The PDK used here is ASAP7 with modified .lib files: the timing, capacitance and power values were changed, while the .lef, .gds and wire RC files are unchanged. All results below are for the modified .lib, and differ from what the original PDK gives.

**src/rtl/mem_arbiter.sv**
```systemverilog
// mem_arbiter: single-port RAM arbiter between the icache and the dcache.
//
// One word is served per grant. The dcache has priority, but a streak counter
// forces an icache grant after STARVE_MAX consecutive dcache words that
// completed while the icache was waiting.
//
// Ports:
//   CLK, nRST                clock, asynchronous active-low reset
//   iREN, iaddr              icache read request and word address
//   iload, iwait             icache read data and stall
//   dREN, dWEN               dcache read / write request (write wins)
//   daddr, dstore            dcache word address and write data
//   dload, dwait             dcache read data and stall
//   ramREN, ramWEN           RAM read / write enables
//   ramaddr, ramstore        RAM address and write data
//   ramload, ramstate        RAM read data and status (FREE/BUSY/ACCESS/ERROR)
//   err_flag                 sticky error seen while a requester was granted
module mem_arbiter #(
    parameter int unsigned STARVE_MAX = 4,
    parameter int unsigned RAM_W      = 32
) (
    input  logic             CLK,
    input  logic             nRST,
    // icache side
    input  logic             iREN,
    input  logic [RAM_W-1:0] iaddr,
    output logic [RAM_W-1:0] iload,
    output logic             iwait,
    // dcache side
    input  logic             dREN,
    input  logic             dWEN,
    input  logic [RAM_W-1:0] daddr,
    input  logic [RAM_W-1:0] dstore,
    output logic [RAM_W-1:0] dload,
    output logic             dwait,
    // RAM port
    output logic             ramREN,
    output logic             ramWEN,
    output logic [RAM_W-1:0] ramaddr,
    output logic [RAM_W-1:0] ramstore,
    input  logic [RAM_W-1:0] ramload,
    input  logic [1:0]       ramstate,
    // status
    output logic             err_flag
);

    localparam logic [1:0] RamFree   = 2'd0;
    localparam logic [1:0] RamBusy   = 2'd1;
    localparam logic [1:0] RamAccess = 2'd2;
    localparam logic [1:0] RamError  = 2'd3;

    localparam logic [3:0] StreakMax = 4'(STARVE_MAX);

    typedef enum logic [1:0] {
        StIdle  = 2'd0,
        StDserv = 2'd1,
        StIserv = 2'd2
    } state_t;

    state_t     state;
    logic [3:0] streak;
    logic       err_q;

    logic d_req;
    logic i_force;
    logic ram_access;
    logic ram_error;
    logic granted;

    assign d_req      = dREN | dWEN;
    // icache has been passed over often enough; it wins the next arbitration
    assign i_force    = iREN && (streak == StreakMax);
    assign ram_access = (ramstate == RamAccess);
    assign ram_error  = (ramstate == RamError);
    assign granted    = (state != StIdle);

    // State, streak counter and sticky error bit.
    always_ff @(posedge CLK or negedge nRST) begin
        if (!nRST) begin
            state  <= StIdle;
            streak <= '0;
            err_q  <= 1'b0;
        end else begin
            case (state)
                StIdle: begin
                    if (!iREN) begin
                        streak <= '0;
                    end
                    if (d_req && !i_force) begin
                        state <= StDserv;
                    end else if (iREN) begin
                        state <= StIserv;
                    end
                end

                StDserv: begin
                    if (ram_error) begin
                        err_q <= 1'b1;
                    end
                    if (ram_access) begin
                        state <= StIdle;
                        // only words that kept the icache waiting count
                        if (iREN && (streak < StreakMax)) begin
                            streak <= streak + 4'd1;
                        end
                    end else if (!d_req) begin
                        // requester withdrew: abandon the word, no completion
                        state <= StIdle;
                    end
                end

                StIserv: begin
                    if (ram_error) begin
                        err_q <= 1'b1;
                    end
                    if (ram_access) begin
                        state  <= StIdle;
                        streak <= '0;
                    end else if (!iREN) begin
                        state <= StIdle;
                    end
                end

                default: begin
                    state <= StIdle;
                end
            endcase
        end
    end

    // RAM port and requester-side outputs follow the granted side directly so
    // a zero-wait RAM completes a word in the grant cycle itself.
    always_comb begin
        ramREN   = 1'b0;
        ramWEN   = 1'b0;
        ramaddr  = '0;
        ramstore = '0;
        iload    = '0;
        dload    = '0;
        iwait    = 1'b1;
        dwait    = 1'b1;

        case (state)
            StDserv: begin
                ramaddr  = daddr;
                ramstore = dstore;
                ramWEN   = dWEN;
                ramREN   = dREN & ~dWEN;
                dwait    = ~ram_access;
                if (ram_access) begin
                    dload = ramload;
                end
            end

            StIserv: begin
                ramaddr = iaddr;
                ramREN  = iREN;
                iwait   = ~ram_access;
                if (ram_access) begin
                    iload = ramload;
                end
            end

            default: begin
            end
        endcase
    end

    // Visible in the ERROR cycle itself, then held by err_q until reset.
    assign err_flag = err_q | (granted && ram_error);

    // FREE and BUSY need no handling beyond holding the grant.
    logic unused_status;
    assign unused_status = (ramstate == RamFree) | (ramstate == RamBusy);

endmodule
```
**config.mk**
```make
export PLATFORM = asap7
export DESIGN_NAME = mem_arbiter
export DESIGN_NICKNAME = d
export VERILOG_FILES = /design/src/rtl/mem_arbiter.sv
export SDC_FILE = /design/constraint.sdc
export NUM_CORES = 1
export LEC_CHECK = 0
export ABC_AREA = 1
export BUFFER_PORTS_ARGS = -buffer_cell BUFx2_ASAP7_75t_R
export CAP_MARGIN = 20
export CORE_MARGIN = 2
export CORE_UTILIZATION = 38
export CORNER = TC
export DETAILED_ROUTE_END_ITERATION = 12
export PLACE_DENSITY_LB_ADDON = 0.25
export SYNTH_ARGS = -nofsm -noshare
export SYNTH_HDL_FRONTEND = slang
export SYNTH_SLANG_ARGS = --single-unit
export TC_NLDM_LIB_FILES = /design/modified/asap7sc7p5t_AO_RVT_TT_nldm_211120.lib /design/modified/asap7sc7p5t_INVBUF_RVT_TT_nldm_220122.lib /design/modified/asap7sc7p5t_OA_RVT_TT_nldm_211120.lib /design/modified/asap7sc7p5t_SIMPLE_RVT_TT_nldm_211120.lib /design/modified/asap7sc7p5t_SEQ_RVT_TT_nldm_220123.lib
```
**constraint.sdc**
```tcl
# times in ps, capacitances in fF
create_clock -name CLK -period 340 [get_ports CLK]
set_input_delay 34 -clock CLK [delete_from_list [all_inputs] [get_ports CLK]]
set_output_delay 34 -clock CLK [all_outputs]
set_load 0.5 [all_outputs]
```
**asap7_excerpts/config.mk**
```make
# From asap7/config.mk (excerpt)
# A value set with ?= is a default, which the design's own settings replace.
export DONT_USE_CELLS          = *x1p*_ASAP7* *xp*_ASAP7*
export DONT_USE_CELLS          += SDF* ICG*
export IO_PLACER_H             ?= M4
export IO_PLACER_V             ?= M5
export PLACE_DENSITY ?= 0.60
export MIN_ROUTING_LAYER       ?= M2
export MIN_CLK_ROUTING_LAYER   ?= M4
export MAX_ROUTING_LAYER       ?= M7
```
**asap7_excerpts/tech.lef**
```lef
# From asap7/lef/asap7_tech_1x_201209.lef (excerpt)
LAYER M2
  TYPE ROUTING ;
  DIRECTION HORIZONTAL ;
  WIDTH 0.018 ;
  PITCH 0.045 0.036 ;
END M2
LAYER M3
  TYPE ROUTING ;
  DIRECTION VERTICAL ;
  PITCH 0.036 ;
  WIDTH 0.018 ;
END M3
LAYER M4
  TYPE ROUTING ;
  DIRECTION HORIZONTAL ;
  PITCH 0.048 ;
  WIDTH 0.024 ;
END M4
LAYER M5
  TYPE ROUTING ;
  DIRECTION VERTICAL ;
  PITCH 0.048 ;
  WIDTH 0.024 ;
END M5
LAYER M6
  TYPE ROUTING ;
  DIRECTION HORIZONTAL ;
  PITCH 0.064 ;
  WIDTH 0.032 ;
END M6
LAYER M7
  TYPE ROUTING ;
  DIRECTION VERTICAL ;
  PITCH 0.064 ;
  WIDTH 0.032 ;
  TYPE ROUTING ;
  DIRECTION VERTICAL ;
END M7
# From asap7/lef/asap7sc7p5t_28_R_1x_220121a.lef (excerpt)
SITE asap7sc7p5t
  CLASS CORE ;
  SIZE 0.054 BY 0.270 ;
END asap7sc7p5t
```
**asap7_excerpts/setRC.tcl**
```tcl
# From asap7/setRC.tcl (excerpt)
# kohm/um and fF/um, for estimates until the routed wires are extracted.
set_layer_rc -layer M2 -resistance 4.62311E-02 -capacitance 1.84542E-01
set_layer_rc -layer M3 -resistance 3.63251E-02 -capacitance 1.53955E-01
set_layer_rc -layer M4 -resistance 2.03083E-02 -capacitance 1.89434E-01
set_layer_rc -layer M5 -resistance 1.93005E-02 -capacitance 1.71593E-01
set_layer_rc -layer M6 -resistance 1.18619E-02 -capacitance 1.76146E-01
set_layer_rc -layer M7 -resistance 1.25311E-02 -capacitance 1.47030E-01
set_wire_rc -signal -resistance 3.23151E-02 -capacitance 1.73323E-01
set_wire_rc -clock -resistance 5.13971E-02 -capacitance 1.44549E-01
```
**asap7_excerpts/modified/cells.lib**
```liberty
/* modified .lib: these are not the original PDK's values */
/* An excerpt, not the whole library; the values are the modified ones that the flow read. Cells:
   for some kinds of gate, the type with the most total area after synthesis of run 1. It also
   covers part of the worst setup path after synthesis of run 1. Delay tables are given for some
   arcs of that path, cut to the rows and columns near its slews and loads. The other tables are
   samples, cut to their first index points. All files have the units and conditions of the first.
   Everything else is left out. */
/* /design/modified/asap7sc7p5t_AO_RVT_TT_nldm_211120.lib (modified) */
library (asap7sc7p5t_AO_RVT_TT_nldm_211120) {
  delay_model : table_lookup;
  capacitive_load_unit (1,ff);
  leakage_power_unit : "1pW";
  time_unit : "1ps";
  voltage_unit : "1V";
  input_threshold_pct_fall : 50;
  input_threshold_pct_rise : 50;
  nom_voltage : 0.7;
  output_threshold_pct_fall : 50;
  output_threshold_pct_rise : 50;
  slew_lower_threshold_pct_fall : 10;
  slew_lower_threshold_pct_rise : 10;
  slew_upper_threshold_pct_fall : 90;
  slew_upper_threshold_pct_rise : 90;
  lu_table_template (delay_template_7x7_x1) {
    variable_1 : input_net_transition;
    variable_2 : total_output_net_capacitance;
  }
  cell (AO22x2_ASAP7_75t_R) {
    area : 0.1458;
    leakage_power () {
      value : 167.155;
    }
    pin (Y) {
      direction : output;
      function : "(A1 * A2) + (B1 * B2)";
      timing () {
        related_pin : "A1";
        timing_sense : positive_unate;
        timing_type : combinational;
        cell_rise (delay_template_7x7_x1) {
          index_1 ("5, 10");
          index_2 ("1.44, 2.88, 5.76");
          values ( \
            "24.2024, 28.3696, 35.4864", \
            "25.5002, 29.6638, 36.78" \
          );
        }
      }
    }
    pin (A1) {
      direction : input;
      capacitance : 0.510194;
      rise_capacitance : 0.510194;
      fall_capacitance : 0.509148;
    }
    pin (A2) {
      direction : input;
      capacitance : 0.558678;
      rise_capacitance : 0.552116;
      fall_capacitance : 0.558678;
    }
    pin (B1) {
      direction : input;
      capacitance : 0.546109;
      rise_capacitance : 0.546109;
      fall_capacitance : 0.537744;
    }
    pin (B2) {
      direction : input;
      capacitance : 0.584891;
      rise_capacitance : 0.584861;
      fall_capacitance : 0.584891;
    }
  }
}
/* /design/modified/asap7sc7p5t_INVBUF_RVT_TT_nldm_220122.lib (modified) */
library (asap7sc7p5t_INVBUF_RVT_TT_nldm_211120) {
  lu_table_template (delay_template_7x7_x1) {
    variable_1 : input_net_transition;
    variable_2 : total_output_net_capacitance;
  }
  power_lut_template (power_template_7x7_x1) {
    variable_1 : input_transition_time;
    variable_2 : total_output_net_capacitance;
  }
  cell (BUFx6f_ASAP7_75t_R) {
    area : 0.1458;
    leakage_power () {
      value : 237.378;
    }
    pin (Y) {
      direction : output;
      function : "A";
      timing () {
        related_pin : "A";
        timing_sense : positive_unate;
        timing_type : combinational;
        cell_fall (delay_template_7x7_x1) {
          index_1 ("5, 10, 20, 40");
          index_2 ("2.88, 5.76, 11.52");
          values ( \
            "18.3927, 21.001, 25.3624", \
            "20.5155, 23.126, 27.4962", \
            "24.6621, 27.2355, 31.6062", \
            "31.6375, 34.3387, 38.8612" \
          );
        }
      }
    }
    pin (A) {
      direction : input;
      capacitance : 1.56373;
      rise_capacitance : 1.5622;
      fall_capacitance : 1.56373;
    }
  }
  cell (INVx1_ASAP7_75t_R) {
    area : 0.04374;
    leakage_power () {
      value : 34.788;
    }
    pin (Y) {
      direction : output;
      function : "!A";
      internal_power () {
        related_pin : "A";
        rise_power (power_template_7x7_x1) {
          index_1 ("5, 10, 20");
          index_2 ("0.72, 1.44");
          values ( \
            "0.234642, 0.240781", \
            "0.224337, 0.230129", \
            "0.220724, 0.224386" \
          );
        }
      }
    }
    pin (A) {
      direction : input;
      capacitance : 0.644725;
      rise_capacitance : 0.644725;
      fall_capacitance : 0.644433;
    }
  }
  cell (INVx3_ASAP7_75t_R) {
    area : 0.0729;
    pin (Y) {
      direction : output;
      function : "!A";
      timing () {
        related_pin : "A";
        timing_sense : negative_unate;
        timing_type : combinational;
        cell_rise (delay_template_7x7_x1) {
          index_1 ("40, 80");
          index_2 ("2.88, 5.76, 11.52, 23.04");
          values ( \
            "12.9827, 17.6353, 24.5489, 36.1998", \
            "17.5536, 23.9475, 33.5514, 47.6214" \
          );
        }
      }
    }
    pin (A) {
      direction : input;
      capacitance : 1.83753;
      rise_capacitance : 1.83637;
      fall_capacitance : 1.83753;
    }
  }
}
/* /design/modified/asap7sc7p5t_OA_RVT_TT_nldm_211120.lib (modified) */
library (asap7sc7p5t_OA_RVT_TT_nldm_211120) {
  lu_table_template (delay_template_7x7_x1) {
    variable_1 : input_net_transition;
    variable_2 : total_output_net_capacitance;
  }
  cell (OAI21x1_ASAP7_75t_R) {
    area : 0.11664;
    leakage_power () {
      value : 79.8484;
    }
    pin (Y) {
      direction : output;
      function : "(!A1 * !A2) + (!B)";
      timing () {
        related_pin : "A1";
        timing_sense : negative_unate;
        timing_type : combinational;
        cell_rise (delay_template_7x7_x1) {
          index_1 ("5, 10, 20");
          index_2 ("0.72, 1.44, 2.88");
          values ( \
            "11.3648, 14.4995, 20.7209", \
            "13.0335, 16.1997, 22.4604", \
            "16.4947, 19.8253, 26.1077" \
          );
        }
      }
    }
    pin (A1) {
      direction : input;
      capacitance : 1.37938;
      rise_capacitance : 1.37938;
      fall_capacitance : 1.36034;
    }
    pin (A2) {
      direction : input;
      capacitance : 1.1811;
      rise_capacitance : 1.1811;
      fall_capacitance : 1.181;
    }
    pin (B) {
      direction : input;
      capacitance : 1.55086;
      rise_capacitance : 1.5482;
      fall_capacitance : 1.55086;
    }
  }
}
/* /design/modified/asap7sc7p5t_SIMPLE_RVT_TT_nldm_211120.lib (modified) */
library (asap7sc7p5t_SIMPLE_RVT_TT_nldm_211120) {
  lu_table_template (delay_template_7x7_x1) {
    variable_1 : input_net_transition;
    variable_2 : total_output_net_capacitance;
  }
  power_lut_template (power_template_7x7_x1) {
    variable_1 : input_transition_time;
    variable_2 : total_output_net_capacitance;
  }
  cell (AND2x2_ASAP7_75t_R) {
    area : 0.08748;
    leakage_power () {
      value : 94.3652;
    }
    pin (Y) {
      direction : output;
      function : "(A * B)";
      timing () {
        related_pin : "A";
        timing_sense : positive_unate;
        timing_type : combinational;
        cell_rise (delay_template_7x7_x1) {
          index_1 ("5, 10");
          index_2 ("1.44, 2.88");
          values ( \
            "21.3875, 25.3314", \
            "22.7207, 26.6527" \
          );
        }
      }
    }
    pin (A) {
      direction : input;
      capacitance : 0.550992;
      rise_capacitance : 0.550992;
      fall_capacitance : 0.535917;
    }
    pin (B) {
      direction : input;
      capacitance : 0.600007;
      rise_capacitance : 0.599668;
      fall_capacitance : 0.600007;
    }
  }
  cell (MAJx2_ASAP7_75t_R) {
    area : 0.13122;
    leakage_power () {
      value : 129.783;
    }
    pin (Y) {
      direction : output;
      function : "(A * B) + (A * C) + (B * C)";
      timing () {
        related_pin : "A";
        timing_sense : positive_unate;
        timing_type : combinational;
        cell_rise (delay_template_7x7_x1) {
          index_1 ("5, 10, 20");
          index_2 ("1.44, 2.88");
          values ( \
            "15.2645, 17.9732", \
            "16.3036, 19.0069", \
            "18.5821, 21.2748" \
          );
        }
      }
    }
    pin (A) {
      direction : input;
      capacitance : 0.890451;
      rise_capacitance : 0.889908;
      fall_capacitance : 0.890451;
    }
    pin (B) {
      direction : input;
      capacitance : 1.68029;
      rise_capacitance : 1.66697;
      fall_capacitance : 1.68029;
    }
    pin (C) {
      direction : input;
      capacitance : 1.42892;
      rise_capacitance : 1.42892;
      fall_capacitance : 1.42769;
    }
  }
  cell (NAND2x1_ASAP7_75t_R) {
    area : 0.08748;
    leakage_power () {
      value : 83.9367;
    }
    pin (Y) {
      direction : output;
      function : "(!A) + (!B)";
      timing () {
        related_pin : "B";
        timing_sense : negative_unate;
        timing_type : combinational;
        cell_rise (delay_template_7x7_x1) {
          index_1 ("5, 10, 20");
          index_2 ("0.72, 1.44");
          values ( \
            "5.97749, 8.15265", \
            "7.21502, 9.34971", \
            "9.44896, 11.9137" \
          );
        }
      }
      internal_power () {
        related_pin : "B";
        rise_power (power_template_7x7_x1) {
          index_1 ("5, 10, 20");
          index_2 ("0.72, 1.44");
          values ( \
            "0.391668, 0.407248", \
            "0.376259, 0.388466", \
            "0.361016, 0.370304" \
          );
        }
      }
    }
    pin (A) {
      direction : input;
      capacitance : 1.01989;
      rise_capacitance : 1.01989;
      fall_capacitance : 0.98259;
    }
    pin (B) {
      direction : input;
      capacitance : 1.02004;
      rise_capacitance : 1.01851;
      fall_capacitance : 1.02004;
    }
  }
  cell (NOR2x1_ASAP7_75t_R) {
    area : 0.08748;
    leakage_power () {
      value : 75.4978;
    }
    pin (Y) {
      direction : output;
      function : "(!A * !B)";
      internal_power () {
        related_pin : "B";
        rise_power (power_template_7x7_x1) {
          index_1 ("5, 10, 20");
          index_2 ("0.72, 1.44");
          values ( \
            "0.321594, 0.327897", \
            "0.311398, 0.321096", \
            "0.304398, 0.309565" \
          );
        }
      }
    }
    pin (A) {
      direction : input;
      capacitance : 1.09148;
      rise_capacitance : 1.05048;
      fall_capacitance : 1.09148;
    }
    pin (B) {
      direction : input;
      capacitance : 1.10873;
      rise_capacitance : 1.10873;
      fall_capacitance : 1.10603;
    }
  }
  cell (NOR2x2_ASAP7_75t_R) {
    area : 0.1458;
    pin (Y) {
      direction : output;
      function : "(!A * !B)";
      timing () {
        related_pin : "B";
        timing_sense : negative_unate;
        timing_type : combinational;
        cell_fall (delay_template_7x7_x1) {
          index_1 ("20, 40");
          index_2 ("2.88, 5.76, 11.52");
          values ( \
            "14.0483, 18.8156, 27.6718", \
            "18.557, 24.7622, 34.4111" \
          );
        }
      }
    }
    pin (A) {
      direction : input;
      capacitance : 2.10456;
      rise_capacitance : 2.03028;
      fall_capacitance : 2.10456;
    }
    pin (B) {
      direction : input;
      capacitance : 2.2354;
      rise_capacitance : 2.2354;
      fall_capacitance : 2.22744;
    }
  }
  cell (OR4x1_ASAP7_75t_R) {
    area : 0.10206;
    leakage_power () {
      value : 42.6369;
    }
    pin (Y) {
      direction : output;
      function : "(A) + (B) + (C) + (D)";
      timing () {
        related_pin : "A";
        timing_sense : positive_unate;
        timing_type : combinational;
        cell_rise (delay_template_7x7_x1) {
          index_1 ("5, 10");
          index_2 ("0.72, 1.44");
          values ( \
            "12.4168, 15.2372", \
            "13.9761, 16.7832" \
          );
        }
      }
    }
    pin (A) {
      direction : input;
      capacitance : 0.858492;
      rise_capacitance : 0.858492;
      fall_capacitance : 0.853197;
    }
    pin (B) {
      direction : input;
      capacitance : 0.794671;
      rise_capacitance : 0.779147;
      fall_capacitance : 0.794671;
    }
    pin (C) {
      direction : input;
      capacitance : 0.788799;
      rise_capacitance : 0.773322;
      fall_capacitance : 0.788799;
    }
    pin (D) {
      direction : input;
      capacitance : 0.816814;
      rise_capacitance : 0.7989;
      fall_capacitance : 0.816814;
    }
  }
  cell (TIEHIx1_ASAP7_75t_R) {
    area : 0.04374;
    leakage_power () {
      value : 0.499795;
    }
    pin (H) {
      direction : output;
      function : "1";
    }
  }
}
/* /design/modified/asap7sc7p5t_SEQ_RVT_TT_nldm_220123.lib (modified) */
library (asap7sc7p5t_SEQ_RVT_TT_nldm_220123) {
  lu_table_template (delay_template_7x7) {
    variable_1 : input_net_transition;
    variable_2 : total_output_net_capacitance;
  }
  cell (DFFASRHQNx1_ASAP7_75t_R) {
    area : 0.37908;
    leakage_power () {
      value : 193.332;
    }
    pin (QN) {
      direction : output;
      function : "IQN";
      timing () {
        related_pin : "CLK";
        timing_sense : non_unate;
        timing_type : rising_edge;
        cell_fall (delay_template_7x7) {
          index_1 ("5, 10");
          index_2 ("5.76, 11.52");
          values ( \
            "86.2905, 109.418", \
            "88.1407, 111.274" \
          );
        }
      }
    }
    pin (CLK) {
      direction : input;
      capacitance : 0.555479;
      rise_capacitance : 0.555479;
      fall_capacitance : 0.553315;
    }
    pin (D) {
      direction : input;
      capacitance : 0.674015;
      rise_capacitance : 0.674015;
      fall_capacitance : 0.670506;
    }
    pin (RESETN) {
      direction : input;
      capacitance : 0.887748;
      rise_capacitance : 0.887748;
      fall_capacitance : 0.884789;
    }
    pin (SETN) {
      direction : input;
      capacitance : 1.29534;
      rise_capacitance : 1.29269;
      fall_capacitance : 1.29534;
    }
    ff (IQN,IQNN) {
      clear : "!SETN";
      clocked_on : "CLK";
      next_state : "!D";
      preset : "!RESETN";
    }
  }
}
```
(results with the modified .lib)
* Use of the excerpt's cells after synthesis of run 1
** Instances and area
- NOR2x1 :: number 66, total area 5.774 sq um
- NAND2x1 :: number 63, total area 5.511 sq um
- INVx1 :: number 80, total area 3.499 sq um
- AO22x2 :: number 20, total area 2.916 sq um
- DFFASRHQNx1 :: number 7, total area 2.654 sq um
- BUFx6f :: number 8, total area 1.166 sq um
- OAI21x1 :: number 2, total area 0.233 sq um
- NOR2x2 :: number 1, total area 0.146 sq um
- MAJx2 :: number 1, total area 0.131 sq um
- OR4x1 :: number 1, total area 0.102 sq um
- AND2x2 :: number 1, total area 0.087 sq um
- INVx3 :: number 1, total area 0.073 sq um
- TIEHIx1 :: number 1, total area 0.044 sq um
- types not in the excerpt (9) :: number 37, total area 4.564 sq um
- total :: number 289, total area 26.900 sq um

* Slew, load and delay along the worst setup path after synthesis of run 1
Ideal clock, no wire load.
** Launch
- Path kind :: register -> output
- Clock arrival at the launching flip-flop :: 0.0 ps
** Arcs
- DFFASRHQNx1 :: arc CLK -> QN, edges rise -> fall, slew at the input 0.0 ps, load 7.29 fF, arc delay 90.6 ps, arrival at the output 90.6 ps
- INVx3 :: arc A -> Y, edges fall -> rise, slew at the input 70.4 ps, load 6.46 fF, arc delay 23.5 ps, arrival at the output 114.1 ps
- NOR2x2 :: arc B -> Y, edges rise -> fall, slew at the input 27.5 ps, load 7.39 fF, arc delay 23.6 ps, arrival at the output 137.7 ps
- BUFx6f :: arc A -> Y, edges fall -> fall, slew at the input 30.3 ps, load 8.53 fF, arc delay 33.0 ps, arrival at the output 170.7 ps
- BUFx6f :: arc A -> Y, edges fall -> fall, slew at the input 17.3 ps, load 10.20 fF, arc delay 29.5 ps, arrival at the output 200.2 ps
- NAND2x1 :: arc B -> Y, edges fall -> rise, slew at the input 18.9 ps, load 0.64 fF, arc delay 9.0 ps, arrival at the output 209.2 ps
- INVx1 :: arc A -> Y, edges rise -> fall, slew at the input 9.0 ps, load 0.50 fF, arc delay 5.0 ps, arrival at the output 214.2 ps
** At the end point
- Data arrival time :: 214.2 ps
- Required time :: 306.0 ps
- Slack :: 91.8 ps

(results with the modified .lib)
==> flow_summary.toml, run 1 <==
[outcome]
outcome = "finished, final reports clean"

[floorplanning]
die_w_um = 12.41
core_sq_um = 67.36
initial_core_util = 0.3993
die_h_um = 12.41
rows = 30
die_area_sq_um = 154.1
io_pins = 268

[clock_network]
clock_sinks = 7
root_buffer = "BUFx2"
cts_tree = "done"
insertion_delay_ps = 45
clk_pin_slew_ps = 18
numCtsBuffers = 3
htree_levels = 1
cts_buffer_depth = 2
cts_setup_buffers = 0

[synthesis]
synth.avg_cell_area_sq_um = 0.09308
netlist-cell-type-count = 22
synthCells = 289
yosys.area.top_type_share = 0.2146
ys_seq_area_frac = 0.09864
netlist_area_sq_um = 26.90
yosysTopAreaCell = "NOR2x1"
synth.area.top_cells = "NOR2x1, NAND2x1, INVx1"
synth-seq-cells = 7
yosysWarningCount = 1

[hold_path]
hp-class = "in2async"

[power]
p_int_mw = 0.3678
pwr-share-comb = 0.868
netSwitchingPower_mw = 0.2546
cellPowerDensity_nw_per_um2 = 13040
swShare = 0.4091
pwr-share-clk = 0.037
ir_worst_vdd_mv = 3.584
leakagePower_nw = 29.10
seqPwrFrac = 0.095

[critical_path]
required_ps = 306
worstSetupPathType = "reg2out"
critPathMaxFanout = 31
slowest_delay_ps = 76
critPathLaunchType = "flop"
slowest_stage = "DFFASRHQNx1"
reg2reg_to = "streak[1]"
worstRegToRegCells = 6
reg2reg_slack_ps = 104
crit_chain = "INVx3, NOR2x2, BUFx6f, AO22x1, BUFx2"
worst_setup_path_end_kind = "output pin"
cp_data_arrival_time_ps = 300
reg2reg_from = "state[0]"

[sta]
min_period_ps = 333.6
fin_ws_ps = 6.406
rsz0062_at_grt = "yes"
worstMarginPinSlew_ps = 84.78
fmax_ghz = 2.998
clock_skew_ps = 2.428
setup_violations = 0
slew-limit-headroom = 0.7351
final-hold-violation-count = 0
final_max_slew_viol_count = 0
fin_crit_sh = 0.9812

[route]
drt_iter0_drc = 72
wl_per_cell_um = 2.476
routed_via_density = 5.600
vias = 3455
wl_m4_um = 301
drtAntennaViolNets = 0
routed-wl-m3_um = 625
drt-m2-wl_um = 385
wl_um = 1528
drcViolationCount = 0
dr.pass1.iters = 3

[finish]
multi_input_area_sq_um = 18.94
areaGrowthSynthToFinish_pct = 77.51
fin_nets = 693
diodes = 0
seq_area_sq_um = 2.654
finalInstanceArea_sq_um = 47.75
final_cells = 617
fillers = 410
drive_gt1_frac = 0.5476
finish.utilization = 0.7089

[placement]
pre_cts_ws_ps = 44.97
place_area_sq_um = 47.01
gp_congestion = 0.6120
dp_hpwl_um = 1399
io_buffers = 267
place_inst = 610

[global_route]
grt-ovfl-total = 0
grt_pass1_vias = 3260
grt_pass1_wl_um = 2107
grt_start_max_net_pins = 33
grt_use_total = 0.1129

[job]
cap_violations = 0
[through the flow]
step                      TNS, ps  total power [mW]  hold WS, ps
after floorplan                 0            0.4034        11.36
after CTS                       0            0.6261        2.439
final                           0            0.6225        3.666
after global routing       -58.78            0.6465        2.193
after global placement          0            0.5918        35.43
after detailed placement        0            0.5959        35.62
[worst max-delay path by stage]
stage | from | end | depth (start not counted) | slack [ps]
floorplan | state[1] | ramstore[11] | 6 | 92
global placement | state[0] | ramaddr[31] | 6 | 49
detailed placement | state[0] | iload[24] | 6 | 45
CTS | state[0] | ramaddr[0] | 6 | 2
global route | state[1] | ramaddr[28] | 5 | -5
finish | state[1] | ramaddr[28] | 5 | 6
[flip-flops by register name, indices dropped and copies added, names as in the netlist]
name	flops
state	2
err_q	1
streak	4
[critical path: cells and delay by family (launching register included)]
family	cells	cell delay [ps]
compound gates	1	39
buf+inv	3	97
flops	1	76
simple gates	1	36
[cells by family after synthesis]
logic type	after synthesis	share of synthesized area
AOI/OAI and AO/OA	37	0.1886
and+or+nand+nor	144	0.4997
adders and majority gates	1	0.004878
buffers and inverters	99	0.2065
other	1	0.001626
DFF	7	0.09864
[cells in the mapped netlist]
library cell	n
AO22x2	20
NAND2x1	63
BUFx2	6
NOR2x1	66
DFFASRHQNx1	7
AOI21x1	3
INVx2	1
OR4x1	1
BUFx4f	2
INVx1	80
TIEHIx1	1
NAND3x1	9
OR3x1	1
MAJx2	1
BUFx3	1
OAI21x1	2
NOR2x2	1
AO22x1	12
NAND2x2	2
INVx3	1
AND2x2	1
BUFx6f	8
[layer usage]
metal / GRT usage / part of all wire
M6: 0 / 0
M2: 0.1831 / 0.25
M3: 0.2175 / 0.41
M7: 0 / 0
M4: 0.08425 / 0.20
M5: 0.07455 / 0.14
[power by group through the flow]
stage / Clock, mW / Sequential, mW / Combinational, mW
6_report: 0.0233 / 0.0589 / 0.540
5_1_grt: 0.0248 / 0.0592 / 0.563
4_1_cts: 0.0234 / 0.0589 / 0.544
3_5_place_dp: 0 / 0.0594 / 0.537
3_3_place_gp: 0 / 0.0589 / 0.533
2_1_floorplan: 0 / 0.0597 / 0.344
[layout by cell type, fill, tap and decap left out]
master       synthesis  final
OAI21x1              2      2
OR4x1                1      1
AOI21x1              3      3
MAJx2                1      1
BUFx6f               8      4
BUFx3                1      1
NAND3x1              9      9
NAND2x1             63     63
AO22x2              20     20
NOR2x1              66     66
NAND2x2              2      4
INVx2                1      1
NOR2x2               1      1
TIEHIx1              1      7
AO22x1              12     12
BUFx2                6    271
AND2x2               1      1
OR3x1                1      1
DFFASRHQNx1          7      7
INVx3                1      1
INVx1               80     81
[timing repair]
item,in CTS,in global routing
gates cloned,2,0
endpoints found under the hold margin,7,0
endpoints found under the setup margin,86,32
hold buffers,1,0
gates resized for setup,4,1
pin swaps,1,0
[layout make-up]
type | count | area share
clock buffers | 3 | 0.004580
clock inverters | 1 | 0.0009160
inverters | 82 | 0.07603
multi-input cells | 184 | 0.3966
flip-flops and latches | 7 | 0.05557
well taps | 60 | 0.03664
tie cells | 7 | 0.006412
repair buffers | 273 | 0.4232
(Power assumes the default switching activity.)
==> inputs of run 2 (changes only) <==
--- a/config.mk
+++ b/config.mk
@@ -11,6 +11,7 @@
 export CORE_MARGIN = 2
 export CORE_UTILIZATION = 38
 export CORNER = TC
+export CTS_BUF_LIST = BUFx4_ASAP7_75t_R BUFx8_ASAP7_75t_R BUFx16f_ASAP7_75t_R
 export DETAILED_ROUTE_END_ITERATION = 12
 export PLACE_DENSITY_LB_ADDON = 0.25
 export SYNTH_ARGS = -nofsm -noshare
==> constraint.sdc (replaced) <==
# times in ps, capacitances in fF
create_clock -name CLK -period 340 [get_ports CLK]
set_input_delay 68 -clock CLK [delete_from_list [all_inputs] [get_ports CLK]]
set_output_delay 68 -clock CLK [all_outputs]
set_load 0.5 [all_outputs]
(results with the modified .lib)
==> run 2 against run 1 <==
Net effect: combinational power up 32%; critical path type unchanged; largest cell class unchanged; cell area grew 9.2%; sequential share of layout area fell by 0.47 points; worst setup slack got worse by 26 ps; the run now ends with negative setup slack unresolved.
==> flow_summary.toml, run 2 (synthesis results as in run 1) <==
[critical_path]
critPathLaunchType = "flop"
slowest_stage = "DFFASRHQNx1"
cp_data_arrival_time_ps = 292
reg2reg_from = "state[0]"
reg2reg_to = "streak[2]"
slowest_delay_ps = 82
worstRegToRegCells = 8
critPathMaxFanout = 17
required_ps = 272
reg2reg_slack_ps = 53
worst_setup_path_end_kind = "output pin"
crit_chain = "NOR2x2, NAND2x2, NOR2x1, BUFx3"
worstSetupPathType = "reg2out"

[sta]
slew-limit-headroom = 0.7350
clock_skew_ps = 1.993
final_max_slew_viol_count = 0
min_period_ps = 359.6
fin_ws_ps = -19.59
worstMarginPinSlew_ps = 84.81
fmax_ghz = 2.781
setup_violations = 77
final-hold-violation-count = 0
whs_ps = 8.005
fin_crit_sh = 1.058
rsz0062_at_grt = "yes"
setup_tns_ps = -937.7

[placement]
place_inst = 611
gp_congestion = 0.5906
place_area_sq_um = 47.50
dp_hpwl_um = 1394
io_buffers = 267

[finish]
fillers = 369
drive_gt1_frac = 0.5941
multi_input_area_sq_um = 19.44
areaGrowthSynthToFinish_pct = 93.77
final_cells = 634
final_cell_mix = "BUFx2, INVx1, BUFx3, NOR2x1, NAND2x1"
diodes = 0
fin_nets = 710
seq_area_sq_um = 2.654
finalInstanceArea_sq_um = 52.12
top_regs = "streak x4, state x2, err_q x1"
largest_reg_flops = 4
final_common_cell = "BUFx2"
largest_register = "streak"

[power]
leakagePower_nw = 35.01
seqPwrFrac = 0.073
p_int_mw = 0.5189
pwr-share-comb = 0.882
ir_worst_vdd_mv = 5.052
netSwitchingPower_mw = 0.2922
pwr-share-clk = 0.045
cellPowerDensity_nw_per_um2 = 15560
swShare = 0.3602

[route]
routed_via_density = 5.800
wl_um = 1612
dr.pass1.iters = 4
drtAntennaViolNets = 0
wl_per_cell_um = 2.543
drcViolationCount = 0
drt_iter0_drc = 47
vias = 3677

[hold_path]
hp-class = "in2async"

[global_route]
grt_pass1_vias = 3244
grt-ovfl-total = 0
grt_use_total = 0.1164
grt_start_max_net_pins = 33
grt_pass1_wl_um = 2169

[clock_network]
root_buffer = "BUFx4"
cts_buffer_depth = 2
numCtsBuffers = 3
clk_pin_slew_ps = 17
htree_levels = 1
cts_tree = "done"
insertion_delay_ps = 56
clock_sinks = 7

[floorplanning]
die_area_sq_um = 154.1
rows = 30
io_pins = 268
initial_core_util = 0.3993
core_sq_um = 67.36
die_w_um = 12.41
die_h_um = 12.41

[outcome]
violations = "negative setup slack"
outcome = "finished with violations"

[job]
cap_violations = 0
## run 2: critical path, delay by kind of cell, from the launching register on
family	cells	cell delay, ps
flip-flops	1	82
buffers and inverters	1	28
AND/OR/NAND/NOR	3	119
## run 2: layer usage
| metal | share of wire | vias to the layer above | global-route usage | wire [um] |
|---|---|---|---|---|
| M1 | - | 1414 | - | - |
| M3 | 0.42 | 405 | 0.2233 | 674 |
| M5 | 0.14 | 0 | 0.07696 | 218 |
| M2 | 0.26 | 1682 | 0.1997 | 424 |
| M4 | 0.18 | 176 | 0.07509 | 294 |
| M6 | 0 | 0 | 0 | 0 |
| M7 | 0 | - | 0 | 0 |
## run 2: how the worst max path moves through the flow
| stage | start | to | slack [ps] |
|---|---|---|---|
| floorplan | state[1] | ramstore[11] | 58 |
| detailed placement | ramstate[0] | dload[30] | 17 |
| global placement | ramstate[0] | dload[12] | 21 |
| finish | state[0] | dload[25] | -20 |
| global route | state[0] | dload[25] | -25 |
| CTS | state[0] | ramaddr[0] | -17 |
## run 2: cell type report
type | count | area share
Timing Repair Buffer | 289 | 0.4590
Multi-Input combinational cell | 185 | 0.3729
Inverter | 82 | 0.07049
Sequential cell | 7 | 0.05091
Tap cell | 60 | 0.03357
Clock buffer | 3 | 0.005874
Tie cell | 7 | 0.005874
Clock inverter | 1 | 0.001399
## run 2: what timing repair did
item / CTS / global route
hold buffers: 0 / 0
cloned: 6 / 2
gates resized for setup: 53 / 32
setup buffers: 5 / 6
pin swaps: 19 / 7
endpoints found under the setup margin: 93 / 115
## run 2: through the flow
step | setup WS (ps) | util | power (mW)
after floorplan | 57.77 | - | 0.4034
after global placement | 21.26 | 0.7052 | 0.6052
after detailed placement | 16.59 | 0.7052 | 0.6099
after CTS | -16.67 | 0.7509 | 0.7720
after global routing | -25.36 | 0.7738 | 0.8372
final | -19.59 | 0.7738 | 0.8112
## run 2: power by group through the flow
stage / Combinational [mW] / Clock, mW / Sequential (mW)
2_1_floorplan: 0.344 / 0 / 0.0597
3_3_place_gp: 0.545 / 0 / 0.0598
3_5_place_dp: 0.550 / 0 / 0.0602
4_1_cts: 0.676 / 0.0362 / 0.0594
5_1_grt: 0.740 / 0.0374 / 0.0598
6_report: 0.715 / 0.0362 / 0.0595
==> inputs of run 3 (changes only) <==
--- a/config.mk
+++ b/config.mk
@@ -8,8 +8,11 @@
 export ABC_AREA = 1
 export BUFFER_PORTS_ARGS = -buffer_cell BUFx2_ASAP7_75t_R
 export CAP_MARGIN = 20
+export CELL_PAD_IN_SITES_DETAIL_PLACEMENT = 1
+export CELL_PAD_IN_SITES_GLOBAL_PLACEMENT = 1
+export CORE_ASPECT_RATIO = 0.7
 export CORE_MARGIN = 2
-export CORE_UTILIZATION = 38
+export CORE_UTILIZATION = 23
 export CORNER = TC
 export CTS_BUF_LIST = BUFx4_ASAP7_75t_R BUFx8_ASAP7_75t_R BUFx16f_ASAP7_75t_R
 export DETAILED_ROUTE_END_ITERATION = 12
(results with the modified .lib)
==> run 3 against run 2 <==
Net effect: power is 2.6% lower; the flow still finishes with violations (negative setup slack); combinational power is 3% lower; sequential cell count stayed put; largest cell class unchanged; first-iteration DRC count is 45% higher.
==> flow_summary.toml, run 3 (synthesis results as in run 1) <==
[finish]
largest_reg_flops = 4
areaGrowthSynthToFinish_pct = 97.67
largest_register = "streak"
top_regs = "streak x4, state x2, err_q x1"
final_common_cell = "BUFx2"
diodes = 0
fin_nets = 710
final_cell_mix = "BUFx2, INVx1, NAND2x1, BUFx3, NOR2x1"
fillers = 917
drive_gt1_frac = 0.6185

[critical_path]
worst_setup_path_end_kind = "output pin"
critPathLaunchType = "flop"
path_delay_family = "buffers and inverters"
cp_num_buf_inv = 3
worstRegToRegCells = 6
path_depth = 5
cp_data_arrival_time_ps = 281
slowest_delay_ps = 80
worstSetupPathType = "reg2out"
slowest_stage = "DFFASRHQNx1"
reg2reg_slack_ps = 89
critPathMaxFanout = 10
required_ps = 272
crit_chain = "NOR2x2, BUFx6f, BUFx12f, AO22x2, BUFx3"

[global_route]
grt-ovfl-total = 0
grt_pass1_vias = 3624
grt_use_total = 0.07968
grt_start_max_net_pins = 33
grt_pass1_wl_um = 2172

[sta]
clock_skew_ps = 1.513
fin_crit_sh = 1.025
setup_tns_ps = -273.0
final-hold-violation-count = 0
final_max_slew_viol_count = 0
setup_violations = 67
whs_ps = 11.15
fin_ws_ps = -8.659
fmax_ghz = 2.868
min_period_ps = 348.7
slew-limit-headroom = 0.7630
worstMarginPinSlew_ps = 75.83
rsz0062_at_grt = "yes"

[clock_network]
cts_buffer_depth = 2
insertion_delay_ps = 55
ctsHoldBuffers = 0
cts_tree = "done"
clk_pin_slew_ps = 15
numCtsBuffers = 3
root_buffer = "BUFx4"
clock_sinks = 7
htree_levels = 1

[hold_path]
hp-class = "in2async"

[placement]
io_buffers = 267
dp_hpwl_um = 1338
gp_congestion = 0.5665

[floorplanning]
die_w_um = 16.93
io_pins = 268
die_area_sq_um = 220.8
rows = 32
initial_core_util = 0.2423
die_h_um = 13.05
core_sq_um = 111.0

[route]
dr.pass1.iters = 3
wl_um = 1537
vias = 3553
drtAntennaViolNets = 0
drcViolationCount = 0
wl_per_cell_um = 2.409
drt_iter0_drc = 68
routed_via_density = 5.569

[power]
ir_worst_vdd_mv = 2.959
cellPowerDensity_nw_per_um2 = 14860
leakagePower_nw = 36.34

[job]
cap_violations = 0

[outcome]
violations = "negative setup slack"
outcome = "finished with violations"
-- run 3: changes by cell type in the layout (fill, tap and decap cells not counted), moves of 2 or more --
cell	previous run	this run
BUFx3	67	60
BUFx16f	3	0
BUFx6f	3	9
NOR2x1	66	47
INVx2	4	2
BUFx12f	2	8
NOR2x2	2	20
NAND2x1	60	62
BUFx2	211	214
INVx1	77	80
NAND2x2	7	3
-- run 3: worst paths after layout --
path                             start          to
min in group CLK           ramstate[1]    state[0]
max in group asynchronous         nRST    state[1]
hold reg to reg              streak[3]   streak[3]
setup / recovery              state[0]  ramaddr[4]
hold / removal                    nRST   streak[0]
setup reg to reg              state[0]   streak[0]
-- run 3: through the flow --
step	setup slack, ps	instance area (sq um)	utilization	total power, mW	std cells
after CTS	-7.981	52.27	0.4707	0.7805	639
after floorplan	57.77	27.16	-	0.4034	295
after detailed placement	27.27	47.85	0.4309	0.6033	619
after global routing	-14.44	53.17	0.4789	0.8218	638
after global placement	29.36	47.85	0.4309	0.5990	619
final	-8.659	53.17	0.4789	0.7899	638
-- run 3: worst register-to-register path, stage by stage (launching register included) --
cell and delay (ps):
DFFASRHQNx1 83, BUFx3 47, INVx1 21, OAI21x1 35, NAND2x1 30, NAND2x1 10
NAND2x1 8
-- run 3: routing by layer --
| layer | wire length, um | vias to the layer above | share of wire | global-route usage |
|---|---|---|---|---|
| M2 | 468 | 1658 | 0.30 | 0.1446 |
| M4 | 317 | 144 | 0.21 | 0.07019 |
| M5 | 198 | 0 | 0.13 | 0.05033 |
| M6 | 0 | 0 | 0 | 0 |
| M3 | 552 | 340 | 0.36 | 0.1330 |
| M1 | - | 1411 | - | - |
| M7 | 0 | - | 0 | 0 |
-- run 3: cell type report --
type / instances / area, sq um / share of cell area
Clock buffer: 3 / 0.3062 / 0.005758
Clock inverter: 1 / 0.04374 / 0.0008226
Inverter: 82 / 3.645 / 0.06855
Multi-Input combinational cell: 182 / 19.99 / 0.3759
Sequential cell: 7 / 2.654 / 0.04990
Tap cell: 64 / 1.866 / 0.03510
Tie cell: 7 / 0.3062 / 0.005758
Timing Repair Buffer: 292 / 24.36 / 0.4582
-- run 3: what timing repair did --
item                                    CTS  global route
pin swaps                                13             8
setup buffers                            10             0
endpoints found under the setup margin   90            89
resized for setup                        87            23
cloned                                    6             0
-- run 3: report_power, final --
group,internal (mW),switching (mW)
logic,0.430,0.267
clock network,0.0233,0.0103
registers,0.0504,0.00879
total,0.504,0.286
